## src/rtl/mem_ctrl.sv

```systemverilog
// mem_ctrl: byte-serial memory controller between the ROB store-commit port /
// load buffer and an 8-bit single-port RAM (1-cycle read latency), little-endian.
// Optional build macro MEMCTRL_IO_STALL_EN: stores into the IO window stall
// while the UART output buffer reports full.
`ifndef INST_TYPE_WIDTH
`define INST_TYPE_WIDTH 4
`endif
`ifndef LB
`define LB  4'd0
`endif
`ifndef LH
`define LH  4'd1
`endif
`ifndef LW
`define LW  4'd2
`endif
`ifndef LBU
`define LBU 4'd3
`endif
`ifndef LHU
`define LHU 4'd4
`endif
`ifndef SB
`define SB  4'd5
`endif
`ifndef SH
`define SH  4'd6
`endif
`ifndef SW
`define SW  4'd7
`endif

module mem_ctrl #(
  parameter int         ROB_TAG_W  = 5,
  parameter logic [1:0] IO_HI_BITS = 2'b11
) (
  input  logic                        clk_in,
  input  logic                        rst_in,
  input  logic                        rdy_in,
  input  logic                        flush_in,
  input  logic                        rob_en_in,
  input  logic [31:0]                 rob_address_in,
  input  logic [31:0]                 rob_wdata_in,
  input  logic [`INST_TYPE_WIDTH-1:0] rob_inst_type_in,
  output logic                        rob_rdy_out,
  output logic                        rob_finish_out,
  input  logic                        lbuffer_en_in,
  input  logic [31:0]                 lbuffer_address_in,
  input  logic [`INST_TYPE_WIDTH-1:0] lbuffer_inst_type_in,
  input  logic [ROB_TAG_W-1:0]        lbuffer_dest_in,
  output logic                        lbuffer_rdy_out,
  output logic                        lbuffer_finish_out,
  output logic [ROB_TAG_W-1:0]        lbuffer_dest_out,
  output logic [31:0]                 lbuffer_value_out,
  input  logic [7:0]                  mem_din_in,
  output logic [7:0]                  mem_dout_out,
  output logic [31:0]                 mem_a_out,
  output logic                        mem_wr_out,
  input  logic                        io_buffer_full_in
);
  typedef enum logic [1:0] {IDLE = 2'd0, STORE = 2'd1, LOAD = 2'd2} state_t;

  state_t                      state, state_nx;
  // STORE: cnt = next byte to write, flag = last byte already written.
  // LOAD:  cnt = lane to capture,   flag = first RAM read already in flight.
  logic [1:0]                  cnt, cnt_nx;
  logic                        flag, flag_nx;
  logic [31:0]                 addr, addr_nx, wdata, wdata_nx, lanes, lanes_nx;
  logic [`INST_TYPE_WIDTH-1:0] itype, itype_nx;
  logic [ROB_TAG_W-1:0]        tag, tag_nx, dest_nx;
  logic                        rob_finish_nx, lb_finish_nx, wr_nx;
  logic [7:0]                  dout_nx;
  logic [31:0]                 a_nx, value_nx;
  logic                        stall_new, stall_cur;

  // Index of the final byte of an access: 0/1/3 for byte/half/word.
  function automatic logic [1:0] last_idx(input logic [`INST_TYPE_WIDTH-1:0] t);
    case (t)
      `LB, `LBU, `SB: last_idx = 2'd0;
      `LH, `LHU, `SH: last_idx = 2'd1;
      default:        last_idx = 2'd3;
    endcase
  endfunction

  // Sign- or zero-extend the assembled little-endian load data.
  function automatic logic [31:0] extend(input logic [`INST_TYPE_WIDTH-1:0] t,
                                         input logic [31:0] raw);
    logic signed [7:0]  b;
    logic signed [15:0] h;
    b = raw[7:0];
    h = raw[15:0];
    case (t)
      `LB:     extend = 32'(b);
      `LH:     extend = 32'(h);
      `LBU:    extend = {24'd0, raw[7:0]};
      `LHU:    extend = {16'd0, raw[15:0]};
      default: extend = raw;
    endcase
  endfunction

`ifdef MEMCTRL_IO_STALL_EN
  assign stall_new = (rob_address_in[17:16] == IO_HI_BITS) && io_buffer_full_in;
  assign stall_cur = (addr[17:16] == IO_HI_BITS) && io_buffer_full_in;
`else
  logic io_unused;
  assign io_unused = io_buffer_full_in ^ (^IO_HI_BITS);
  assign stall_new = 1'b0;
  assign stall_cur = 1'b0;
`endif

  assign rob_rdy_out     = (state == IDLE);
  assign lbuffer_rdy_out = (state == IDLE);

  // Next-state and next-output computation for every register.
  always_comb begin
    state_nx      = state;
    cnt_nx        = cnt;
    flag_nx       = flag;
    addr_nx       = addr;
    wdata_nx      = wdata;
    lanes_nx      = lanes;
    itype_nx      = itype;
    tag_nx        = tag;
    rob_finish_nx = 1'b0;
    lb_finish_nx  = 1'b0;
    wr_nx         = mem_wr_out;
    dout_nx       = mem_dout_out;
    a_nx          = mem_a_out;
    value_nx      = lbuffer_value_out;
    dest_nx       = lbuffer_dest_out;
    case (state)
      IDLE: begin
        if (rob_en_in) begin
          addr_nx  = rob_address_in;
          wdata_nx = rob_wdata_in;
          itype_nx = rob_inst_type_in;
          cnt_nx   = 2'd0;
          flag_nx  = 1'b0;
          state_nx = STORE;
          a_nx     = rob_address_in;
          wr_nx    = 1'b0;
          // Byte 0 goes out on the acceptance edge unless the IO window is full.
          if (!stall_new) begin
            dout_nx = rob_wdata_in[7:0];
            wr_nx   = 1'b1;
            if (last_idx(rob_inst_type_in) == 2'd0) flag_nx = 1'b1;
            else                                    cnt_nx  = 2'd1;
          end
        end else if (lbuffer_en_in && !flush_in) begin
          addr_nx  = lbuffer_address_in;
          itype_nx = lbuffer_inst_type_in;
          tag_nx   = lbuffer_dest_in;
          cnt_nx   = 2'd0;
          flag_nx  = 1'b0;
          state_nx = LOAD;
          a_nx     = lbuffer_address_in;
          wr_nx    = 1'b0;
        end
      end
      STORE: begin
        if (flag) begin
          rob_finish_nx = 1'b1;
          wr_nx         = 1'b0;
          state_nx      = IDLE;
        end else if (stall_cur) begin
          wr_nx = 1'b0;
        end else begin
          a_nx    = addr + 32'(cnt);
          dout_nx = wdata[{cnt, 3'b000} +: 8];
          wr_nx   = 1'b1;
          if (cnt == last_idx(itype)) flag_nx = 1'b1;
          else                        cnt_nx  = cnt + 2'd1;
        end
      end
      LOAD: begin
        wr_nx = 1'b0;
        if (flush_in) begin
          state_nx = IDLE;
        end else if (!flag) begin
          flag_nx = 1'b1;
          if (last_idx(itype) != 2'd0) a_nx = mem_a_out + 32'd1;
        end else begin
          lanes_nx[{cnt, 3'b000} +: 8] = mem_din_in;
          if (cnt == last_idx(itype)) begin
            lb_finish_nx = 1'b1;
            value_nx     = extend(itype, lanes_nx);
            dest_nx      = tag;
            state_nx     = IDLE;
          end else begin
            cnt_nx = cnt + 2'd1;
            // Keep addresses one byte ahead of capture, never past the access.
            if (({1'b0, cnt} + 3'd1) < {1'b0, last_idx(itype)}) a_nx = mem_a_out + 32'd1;
          end
        end
      end
      default: state_nx = IDLE;
    endcase
  end

  // Control state and registered outputs; reset wins over rdy_in.
  always_ff @(posedge clk_in) begin
    if (rst_in) begin
      state              <= IDLE;
      cnt                <= 2'd0;
      flag               <= 1'b0;
      rob_finish_out     <= 1'b0;
      lbuffer_finish_out <= 1'b0;
      mem_wr_out         <= 1'b0;
      mem_a_out          <= 32'd0;
      mem_dout_out       <= 8'd0;
      lbuffer_value_out  <= 32'd0;
      lbuffer_dest_out   <= '0;
    end else if (rdy_in) begin
      state              <= state_nx;
      cnt                <= cnt_nx;
      flag               <= flag_nx;
      rob_finish_out     <= rob_finish_nx;
      lbuffer_finish_out <= lb_finish_nx;
      mem_wr_out         <= wr_nx;
      mem_a_out          <= a_nx;
      mem_dout_out       <= dout_nx;
      lbuffer_value_out  <= value_nx;
      lbuffer_dest_out   <= dest_nx;
    end
  end

  // Latched request fields and captured load bytes.
  always_ff @(posedge clk_in) begin
    if (rdy_in) begin
      addr  <= addr_nx;
      wdata <= wdata_nx;
      itype <= itype_nx;
      tag   <= tag_nx;
      lanes <= lanes_nx;
    end
  end
endmodule

```

## config.mk

```make
export PLATFORM = asap7
export DESIGN_NAME = mem_ctrl
export DESIGN_NICKNAME = d
export VERILOG_FILES = /design/src/rtl/mem_ctrl.sv
export SDC_FILE = /design/constraint.sdc
export NUM_CORES = 1
export LEC_CHECK = 0
export ABC_AREA = 1
export BUFFER_PORTS_ARGS = -buffer_cell BUFx2_ASAP7_75t_R
export CAP_MARGIN = 20
export CORE_MARGIN = 2
export CORE_UTILIZATION = 59
export CORNER = BC
export CTS_BUF_LIST = BUFx4_ASAP7_75t_R
export DETAILED_ROUTE_END_ITERATION = 8
export MAX_ROUTING_LAYER = M5
export PLACE_DENSITY = 0.84
export SYNTH_ARGS = -nofsm -noshare
export SYNTH_HDL_FRONTEND = slang
export SYNTH_SLANG_ARGS = --single-unit
```

## constraint.sdc

```tcl
# times in ps, capacitances in fF
create_clock -name clk_in -period 350 [get_ports clk_in]
set_clock_uncertainty 5 [all_clocks]
set_input_delay 17.5 -clock clk_in [delete_from_list [all_inputs] [get_ports clk_in]]
set_output_delay 17.5 -clock clk_in [all_outputs]
set_load 0.5 [all_outputs]
```

## asap7_excerpts/config.mk

```make
# Excerpt of asap7/config.mk
# The design's config.mk overrides what is set with ?=.
export DONT_USE_CELLS          = *x1p*_ASAP7* *xp*_ASAP7*
export DONT_USE_CELLS          += SDF* ICG*
export IO_PLACER_H             ?= M4
export IO_PLACER_V             ?= M5
export MIN_ROUTING_LAYER       ?= M2
export MIN_CLK_ROUTING_LAYER   ?= M4
export MAX_ROUTING_LAYER       ?= M7
```

## asap7_excerpts/tech.lef

```lef
# Excerpt of asap7/lef/asap7_tech_1x_201209.lef
LAYER M2
  TYPE ROUTING ;
  DIRECTION HORIZONTAL ;
  WIDTH 0.018 ;
  PITCH 0.045 0.036 ;
END M2
LAYER M3
  TYPE ROUTING ;
  DIRECTION VERTICAL ;
  PITCH 0.036 ;
  WIDTH 0.018 ;
END M3
LAYER M4
  TYPE ROUTING ;
  DIRECTION HORIZONTAL ;
  PITCH 0.048 ;
  WIDTH 0.024 ;
END M4
LAYER M5
  TYPE ROUTING ;
  DIRECTION VERTICAL ;
  PITCH 0.048 ;
  WIDTH 0.024 ;
END M5
LAYER M6
  TYPE ROUTING ;
  DIRECTION HORIZONTAL ;
  PITCH 0.064 ;
  WIDTH 0.032 ;
END M6
LAYER M7
  TYPE ROUTING ;
  DIRECTION VERTICAL ;
  PITCH 0.064 ;
  WIDTH 0.032 ;
  TYPE ROUTING ;
  DIRECTION VERTICAL ;
END M7
# Excerpt of asap7/lef/asap7sc7p5t_28_R_1x_220121a.lef
SITE asap7sc7p5t
  CLASS CORE ;
  SIZE 0.054 BY 0.270 ;
END asap7sc7p5t
```

## asap7_excerpts/setRC.tcl

```tcl
# Excerpt of asap7/setRC.tcl
# Resistance in kohm and capacitance in fF, per um of wire. Final timing uses extracted values instead.
set_layer_rc -layer M2 -resistance 4.62311E-02 -capacitance 1.84542E-01
set_layer_rc -layer M3 -resistance 3.63251E-02 -capacitance 1.53955E-01
set_layer_rc -layer M4 -resistance 2.03083E-02 -capacitance 1.89434E-01
set_layer_rc -layer M5 -resistance 1.93005E-02 -capacitance 1.71593E-01
set_layer_rc -layer M6 -resistance 1.18619E-02 -capacitance 1.76146E-01
set_layer_rc -layer M7 -resistance 1.25311E-02 -capacitance 1.47030E-01
set_wire_rc -signal -resistance 3.23151E-02 -capacitance 1.73323E-01
set_wire_rc -clock -resistance 5.13971E-02 -capacitance 1.44549E-01
```

## asap7_excerpts/cells.lib

```liberty
/* Parts of the Liberty data used for synthesis and timing (excerpt, values as in the source).
   Cells: for some kinds of gate, the type with the most total area after synthesis. It also covers
   part of the worst setup path after layout. Some of that path's arcs have their delay table, in
   full. Units and nominal conditions, the same in each file, are given once. Everything else is
   left out. */
/* asap7/lib/NLDM/asap7sc7p5t_AO_RVT_FF_nldm_211120.lib.gz */
library (asap7sc7p5t_AO_RVT_FF_nldm_211120) {
  delay_model : table_lookup;
  capacitive_load_unit (1,ff);
  leakage_power_unit : "1pW";
  time_unit : "1ps";
  voltage_unit : "1V";
  nom_temperature : 0;
  nom_voltage : 0.77;
  operating_conditions (PVT_0P77V_0C) {
    process : 1;
    temperature : 0;
    voltage : 0.77;
  }
  cell (AO21x1_ASAP7_75t_R) {
    area : 0.08748;
    leakage_power () {
      value : 82.0151;
    }
    pin (Y) {
      direction : output;
      function : "(A1 * A2) + (B)";
    }
    pin (A1) {
      direction : input;
      capacitance : 0.620008;
      rise_capacitance : 0.620008;
      fall_capacitance : 0.611597;
    }
    pin (A2) {
      direction : input;
      capacitance : 0.634173;
      rise_capacitance : 0.634173;
      fall_capacitance : 0.634001;
    }
    pin (B) {
      direction : input;
      capacitance : 0.634463;
      rise_capacitance : 0.626818;
      fall_capacitance : 0.634463;
    }
  }
}
/* asap7/lib/NLDM/asap7sc7p5t_OA_RVT_FF_nldm_211120.lib.gz */
library (asap7sc7p5t_OA_RVT_FF_nldm_211120) {
  cell (OA21x2_ASAP7_75t_R) {
    area : 0.10206;
    leakage_power () {
      value : 118.393;
    }
    pin (Y) {
      direction : output;
      function : "(A1 * B) + (A2 * B)";
    }
    pin (A1) {
      direction : input;
      capacitance : 0.618357;
      rise_capacitance : 0.61012;
      fall_capacitance : 0.618357;
    }
    pin (A2) {
      direction : input;
      capacitance : 0.64849;
      rise_capacitance : 0.64849;
      fall_capacitance : 0.648421;
    }
    pin (B) {
      direction : input;
      capacitance : 0.636321;
      rise_capacitance : 0.636321;
      fall_capacitance : 0.629252;
    }
  }
}
/* asap7/lib/NLDM/asap7sc7p5t_SIMPLE_RVT_FF_nldm_211120.lib.gz */
library (asap7sc7p5t_SIMPLE_RVT_FF_nldm_250407) {
  lu_table_template (delay_template_7x7) {
    variable_1 : input_net_transition;
    variable_2 : total_output_net_capacitance;
  }
  cell (NAND2x1_ASAP7_75t_R) {
    area : 0.08748;
    cell_leakage_power : 73.0228;
    leakage_power () {
      value : 73.0228;
    }
    pin (Y) {
      direction : output;
      function : "(!A) + (!B)";
      timing () {
        related_pin : "B";
        timing_sense : negative_unate;
        timing_type : combinational;
        cell_rise (delay_template_7x7) {
          index_1 ("5, 10, 20, 40, 80, 160, 320");
          index_2 ("0.72, 1.44, 2.88, 5.76, 11.52, 23.04, 46.08");
          values ( \
            "6.22961, 8.31209, 12.2772, 19.9626, 35.14, 65.3641, 125.764", \
            "7.80387, 9.91639, 13.8902, 21.6295, 36.8554, 67.1283, 127.512", \
            "10.0462, 12.84, 17.2648, 25.0184, 40.2995, 70.6058, 131.058", \
            "13.3297, 16.99, 22.7989, 31.8865, 47.2529, 77.6117, 138.115", \
            "18.2496, 23.0692, 30.6842, 42.7136, 61.0688, 91.7357, 152.261", \
            "25.8527, 32.0535, 42.1948, 58.0262, 82.2779, 119.461, 180.477", \
            "38.1517, 46.3585, 59.5284, 80.5217, 112.785, 161.697, 236.168" \
          );
        }
      }
    }
    pin (A) {
      direction : input;
      capacitance : 1.07898;
      rise_capacitance : 1.07898;
      fall_capacitance : 1.04531;
    }
    pin (B) {
      direction : input;
      capacitance : 1.08055;
      rise_capacitance : 1.07894;
      fall_capacitance : 1.08055;
    }
  }
  cell (NOR2x1_ASAP7_75t_R) {
    area : 0.08748;
    cell_leakage_power : 45.8729;
    leakage_power () {
      value : 45.8729;
    }
    pin (Y) {
      direction : output;
      function : "(!A * !B)";
    }
    pin (A) {
      direction : input;
      capacitance : 1.08944;
      rise_capacitance : 1.05275;
      fall_capacitance : 1.08944;
    }
    pin (B) {
      direction : input;
      capacitance : 1.10419;
      rise_capacitance : 1.10419;
      fall_capacitance : 1.10223;
    }
  }
  cell (NOR2x2_ASAP7_75t_R) {
    area : 0.1458;
    pin (Y) {
      direction : output;
      function : "(!A * !B)";
      timing () {
        related_pin : "B";
        timing_sense : negative_unate;
        timing_type : combinational;
        cell_fall (delay_template_7x7) {
          index_1 ("5, 10, 20, 40, 80, 160, 320");
          index_2 ("1.44, 2.88, 5.76, 11.52, 23.04, 46.08, 92.16");
          values ( \
            "5.86813, 7.70801, 11.1926, 17.9782, 31.4243, 58.2218, 111.784", \
            "7.20706, 9.18673, 12.7118, 19.545, 33.0224, 59.8424, 113.377", \
            "8.93499, 11.553, 15.7468, 22.679, 36.2024, 63.0602, 116.682", \
            "11.2469, 14.6501, 20.1329, 28.7236, 42.6161, 69.531, 123.135", \
            "14.3224, 18.793, 26.023, 37.358, 54.6758, 82.4575, 136.105", \
            "18.4472, 24.3319, 33.7411, 48.7668, 71.5415, 106.529, 162.142", \
            "23.7494, 31.6237, 44.0818, 63.6772, 93.9787, 140.067, 210.148" \
          );
        }
      }
    }
    pin (A) {
      direction : input;
      capacitance : 2.10831;
      rise_capacitance : 2.03878;
      fall_capacitance : 2.10831;
    }
    pin (B) {
      direction : input;
      capacitance : 2.22658;
      rise_capacitance : 2.22658;
      fall_capacitance : 2.22236;
    }
  }
}
/* asap7/lib/NLDM/asap7sc7p5t_SEQ_RVT_FF_nldm_220123.lib */
library (asap7sc7p5t_SEQ_RVT_FF_nldm_220123) {
  cell (DFFHQNx1_ASAP7_75t_R) {
    area : 0.2916;
    leakage_power () {
      value : 150.698;
    }
    pin (QN) {
      direction : output;
      function : "IQN";
    }
    pin (CLK) {
      direction : input;
      capacitance : 0.52201;
      rise_capacitance : 0.517449;
      fall_capacitance : 0.52201;
    }
    pin (D) {
      direction : input;
      capacitance : 0.62135;
      rise_capacitance : 0.62135;
      fall_capacitance : 0.619256;
    }
    ff (IQN,IQNN) {
      clocked_on : "CLK";
      next_state : "!D";
    }
  }
}
```

# Cells and area after synthesis, for the excerpt's cell types
[synth_cells_by_type]
columns = ["cell_type", "count", "total_area_um2"]
rows = [
  ["DFFHQNx1", 190, 55.404],
  ["NOR2x1", 219, 19.158],
  ["AO21x1", 190, 16.621],
  ["NAND2x1", 125, 10.935],
  ["OA21x2", 100, 10.206],
  ["NOR2x2", 6, 0.875],
  ["types not in the excerpt (30)", 623, 57.620],
  ["all cells", 1453, 170.819],
]

# Cell delays on the worst setup path of the routed design
# With extracted wires. A load is pins plus wire; the timer also models wire resistance, so a delay can differ from the table's value at that load.
[layout_path_start]
path_type = "reg2reg"
launch_clk_at_ps = 59.8
[layout_path_arcs]
columns = ["cell_type", "arc", "edge_in_out", "wire_delay_in_ps", "input_slew_ps", "output_load_fF", "cell_delay_ps"]
rows = [
  ["DFFHQNx1", "CLK->QN", "rise->rise", 0.0, 23.6, 3.63, 49.6],
  ["NOR2x1", "A->Y", "rise->fall", 0.2, 30.7, 3.57, 21.3],
  ["FAx1", "CI->CON", "fall->rise", 0.2, 26.5, 3.09, 32.6],
  ["NOR2x2", "B->Y", "rise->fall", 0.3, 51.3, 6.11, 22.0],
  ["NAND2x2", "A->Y", "fall->rise", 0.7, 27.8, 7.24, 22.8],
  ["NOR2x2", "A->Y", "rise->fall", 1.1, 31.0, 9.28, 23.8],
  ["NAND2x1", "B->Y", "fall->rise", 0.7, 33.2, 5.25, 27.7],
  ["NOR2x1", "A->Y", "rise->fall", 0.8, 39.2, 4.00, 24.5],
  ["NAND2x1", "B->Y", "fall->rise", 0.9, 31.1, 1.85, 16.6],
  ["INVx1", "A->Y", "rise->fall", 0.0, 19.4, 1.13, 8.8],
  ["NOR2x1", "A->Y", "fall->rise", 0.1, 10.5, 1.81, 11.0],
  ["NOR2x1", "B->Y", "rise->fall", 0.4, 17.8, 1.24, 10.2],
  ["AOI21x1", "A2->Y", "fall->rise", 0.1, 12.4, 0.77, 9.3],
]
[layout_capture]
arrival_time_ps = 345.6
required_ps = 393.7
slack_ps = 48.1

==> run metrics <==
DR iter-0 viols 220; area leader, netlist DFFHQNx1; top cells by count, synth 219 x NOR2x1, 190 x AO21x1, 190 x DFFHQNx1; Initial Util 60.18%; ratio of final minimum period to clock period 86.26%; CP Launch Type register; H-tree depth 4; worst-path cell chain NOR2x1 > FAx1 > NOR2x2 > NAND2x2 > NOR2x2 > NAND2x1 > NOR2x1 > NAND2x1 > INVx1 > NOR2x1 > NOR2x1 > AOI21x1; Hold WS 2.013 ps; crit path DAT 346 ps; insertion delay to the later sink of the worst-skew pair 62 ps; yosys warns 1; DIE AREA 441.6 um^2; Util after Layout 73.85%; f_max 3312 MHz; DP Wirelength 3024 um; worst setup path start addr[0]; kind of critical path reg2reg; row count 62; pwr dens 11010 nW/um^2; syn nets 1578; min-delay worst type in2reg; Post-CTS Resized 0; global-route wire length before repair 6783 um; final wirelength 4381 um; Pins Over Slew Limit 0; Netlist cell types 36; CORE AREA 283.8 um^2; DP Cell Count 1722; maxcap violations 0; Setup-failing EPs final 0; Mean Syn Cell Area 0.1176 um^2; CTS hold repair buffers 281; CTS buffer count 17; CTS tree done; slowest CP cell DFFHQNx1; Post-DRT Antenna Nets 0; grt ovf 0; IO Pins 206; ys flop type DFFHQNx1; post-synthesis sequential area ratio 32.43%; RSZ-0062 raised after global routing no; drt drc 0; post-CTS setup buffers 0; area of all placed cells without fillers 209.6 um^2; Max rail drop VDD 5529 uV; Max-slew headroom 40.35%; clk root buf BUFx4; vias per cell 7.101; RePlAce Congestion 0.6585; P_leak 124.0 nW; Yosys top cell area share 32.43%; minimum clock period 301.9 ps; Worst EP required 394 ps; Setup TNS 0 ps; Sink Count 190; pin count of the biggest net entering global routing 64; Synth Cell Area 170.8 um^2; HP Start rob_address_in[23]; final non-filler cell total 2040; Die Wd 21.02 um; synthesis-stage register bit count 190; most used cell, CP NOR2x1; Placed Instance Area 184.6 um^2; number of global-route vias before repair 13410; count of input and output buffers 204; most common cell in the netlist NOR2x1; ant diodes 0; via count 14490; Final Hold Fails 0; Reg clk slew, reported paths 24 ps; gr usage total 15.46%; Worst-Margin Slew 190.9 ps; DR pass1 iterations 6; Synth area leaders DFFHQNx1 32%, NOR2x1 11%, AO21x1 9.7%; per-cell routed wire length 2.148 um; Post-Synthesis Cells 1453; outcome finished clean; Reg2Reg Launch Point addr[0]; CP max stage delay 50 ps; Max Buffers Root-to-Sink 2; crit path max fanout 7; Fillers 1317; async set or reset register ratio after synthesis 0%; die extent in y 21.02 um; CP endpoint kind register; layout cell share with drive strength beyond 1 39.77%; Total Nets Final 2028; Area Growth Syn to Fin 22.72%
worst max-delay path: cells and delay by family, from the launching register on:
kind,cells,cell delay (ps)
AOI/OAI and AO/OA,1,9
adders and majority gates,1,33
buffers and inverters,1,9
DFF,1,50
and+or+nand+nor,9,180
flip-flops by register name (all words and copies together) (netlist names), 2 cells and up:
| name | count |
|---|---|
| addr | 32 |
| cnt | 2 |
| itype | 4 |
| lanes | 32 |
| lbuffer_dest_out | 5 |
| lbuffer_value_out | 32 |
| mem_a_out | 32 |
| mem_dout_out | 8 |
| state | 2 |
| tag | 5 |
| wdata | 32 |
worst paths after layout:
check	end	slack, ps	cells after the start
max	mem_a_out[29]	48	12
min	addr[23]	2	6
max reg2reg	mem_a_out[29]	48	12
min reg2reg	lbuffer_value_out[7]	32	1
final cells by class:
cell class / instances / area (um^2) / area share [%]
multi-input cells: 1012 / 101.2 / 48.26
flip-flops and latches: 190 / 55.40 / 26.43
repair buffers: 508 / 37.47 / 17.87
inverters: 174 / 7.771 / 3.707
well taps: 124 / 3.616 / 1.725
clock inverters: 14 / 2.362 / 1.127
clock buffers: 18 / 1.837 / 0.8763
routing by layer:
layer	part of all wire [%]	routed length, um	global-route usage, %
M2	37	1634	28.05
M3	46	2026	23.22
M4	13	566	3.521
M5	3.5	153	3.000
M6	0	0	-
M7	0	0	-
cells in the final DEF, fill, tap and decap left out, types with 11 or more instances in the layout:
| cell type | count |
|---|---|
| AOI21x1 | 99 |
| BUFx3 | 15 |
| BUFx2 | 490 |
| OAI21x1 | 49 |
| OAI22x1 | 14 |
| XOR2x2 | 13 |
| AO21x1 | 190 |
| AND3x1 | 26 |
| NAND3x1 | 22 |
| AND4x1 | 12 |
| NOR2x1 | 219 |
| NAND2x1 | 125 |
| AOI211x1 | 11 |
| AND2x2 | 77 |
| OR4x1 | 12 |
| DFFHQNx1 | 190 |
| BUFx4 | 18 |
| INVx1 | 166 |
| OA21x2 | 100 |
power breakdown:
group | internal (mW) | leakage, nW | switching [mW]
Clock | 0.160 | 2.64 | 0.342
Combinational | 0.382 | 92.0 | 0.360
Sequential | 0.952 | 29.3 | 0.111
kinds of logic (layout without fill, tap and decap cells):
logic type / count (synthesis) / after routing / synth area share [%]
fa+ha+maj: 1 / 1 / 0.1195
xor+xnor: 14 / 14 / 1.323
simple gates: 510 / 510 / 27.76
flops: 190 / 190 / 32.43
buf+inv: 251 / 714 / 8.339
compound gates: 487 / 487 / 30.03
stage by stage:
stage | setup WS [ps] | power [mW]
floorplan | 52.24 | 1.617
global placement | 62.16 | 1.714
detailed placement | 57.25 | 1.723
CTS | 52.70 | 2.288
global route | 37.80 | 2.362
finish | 48.10 | 2.308
(Power assumes the default switching activity.)
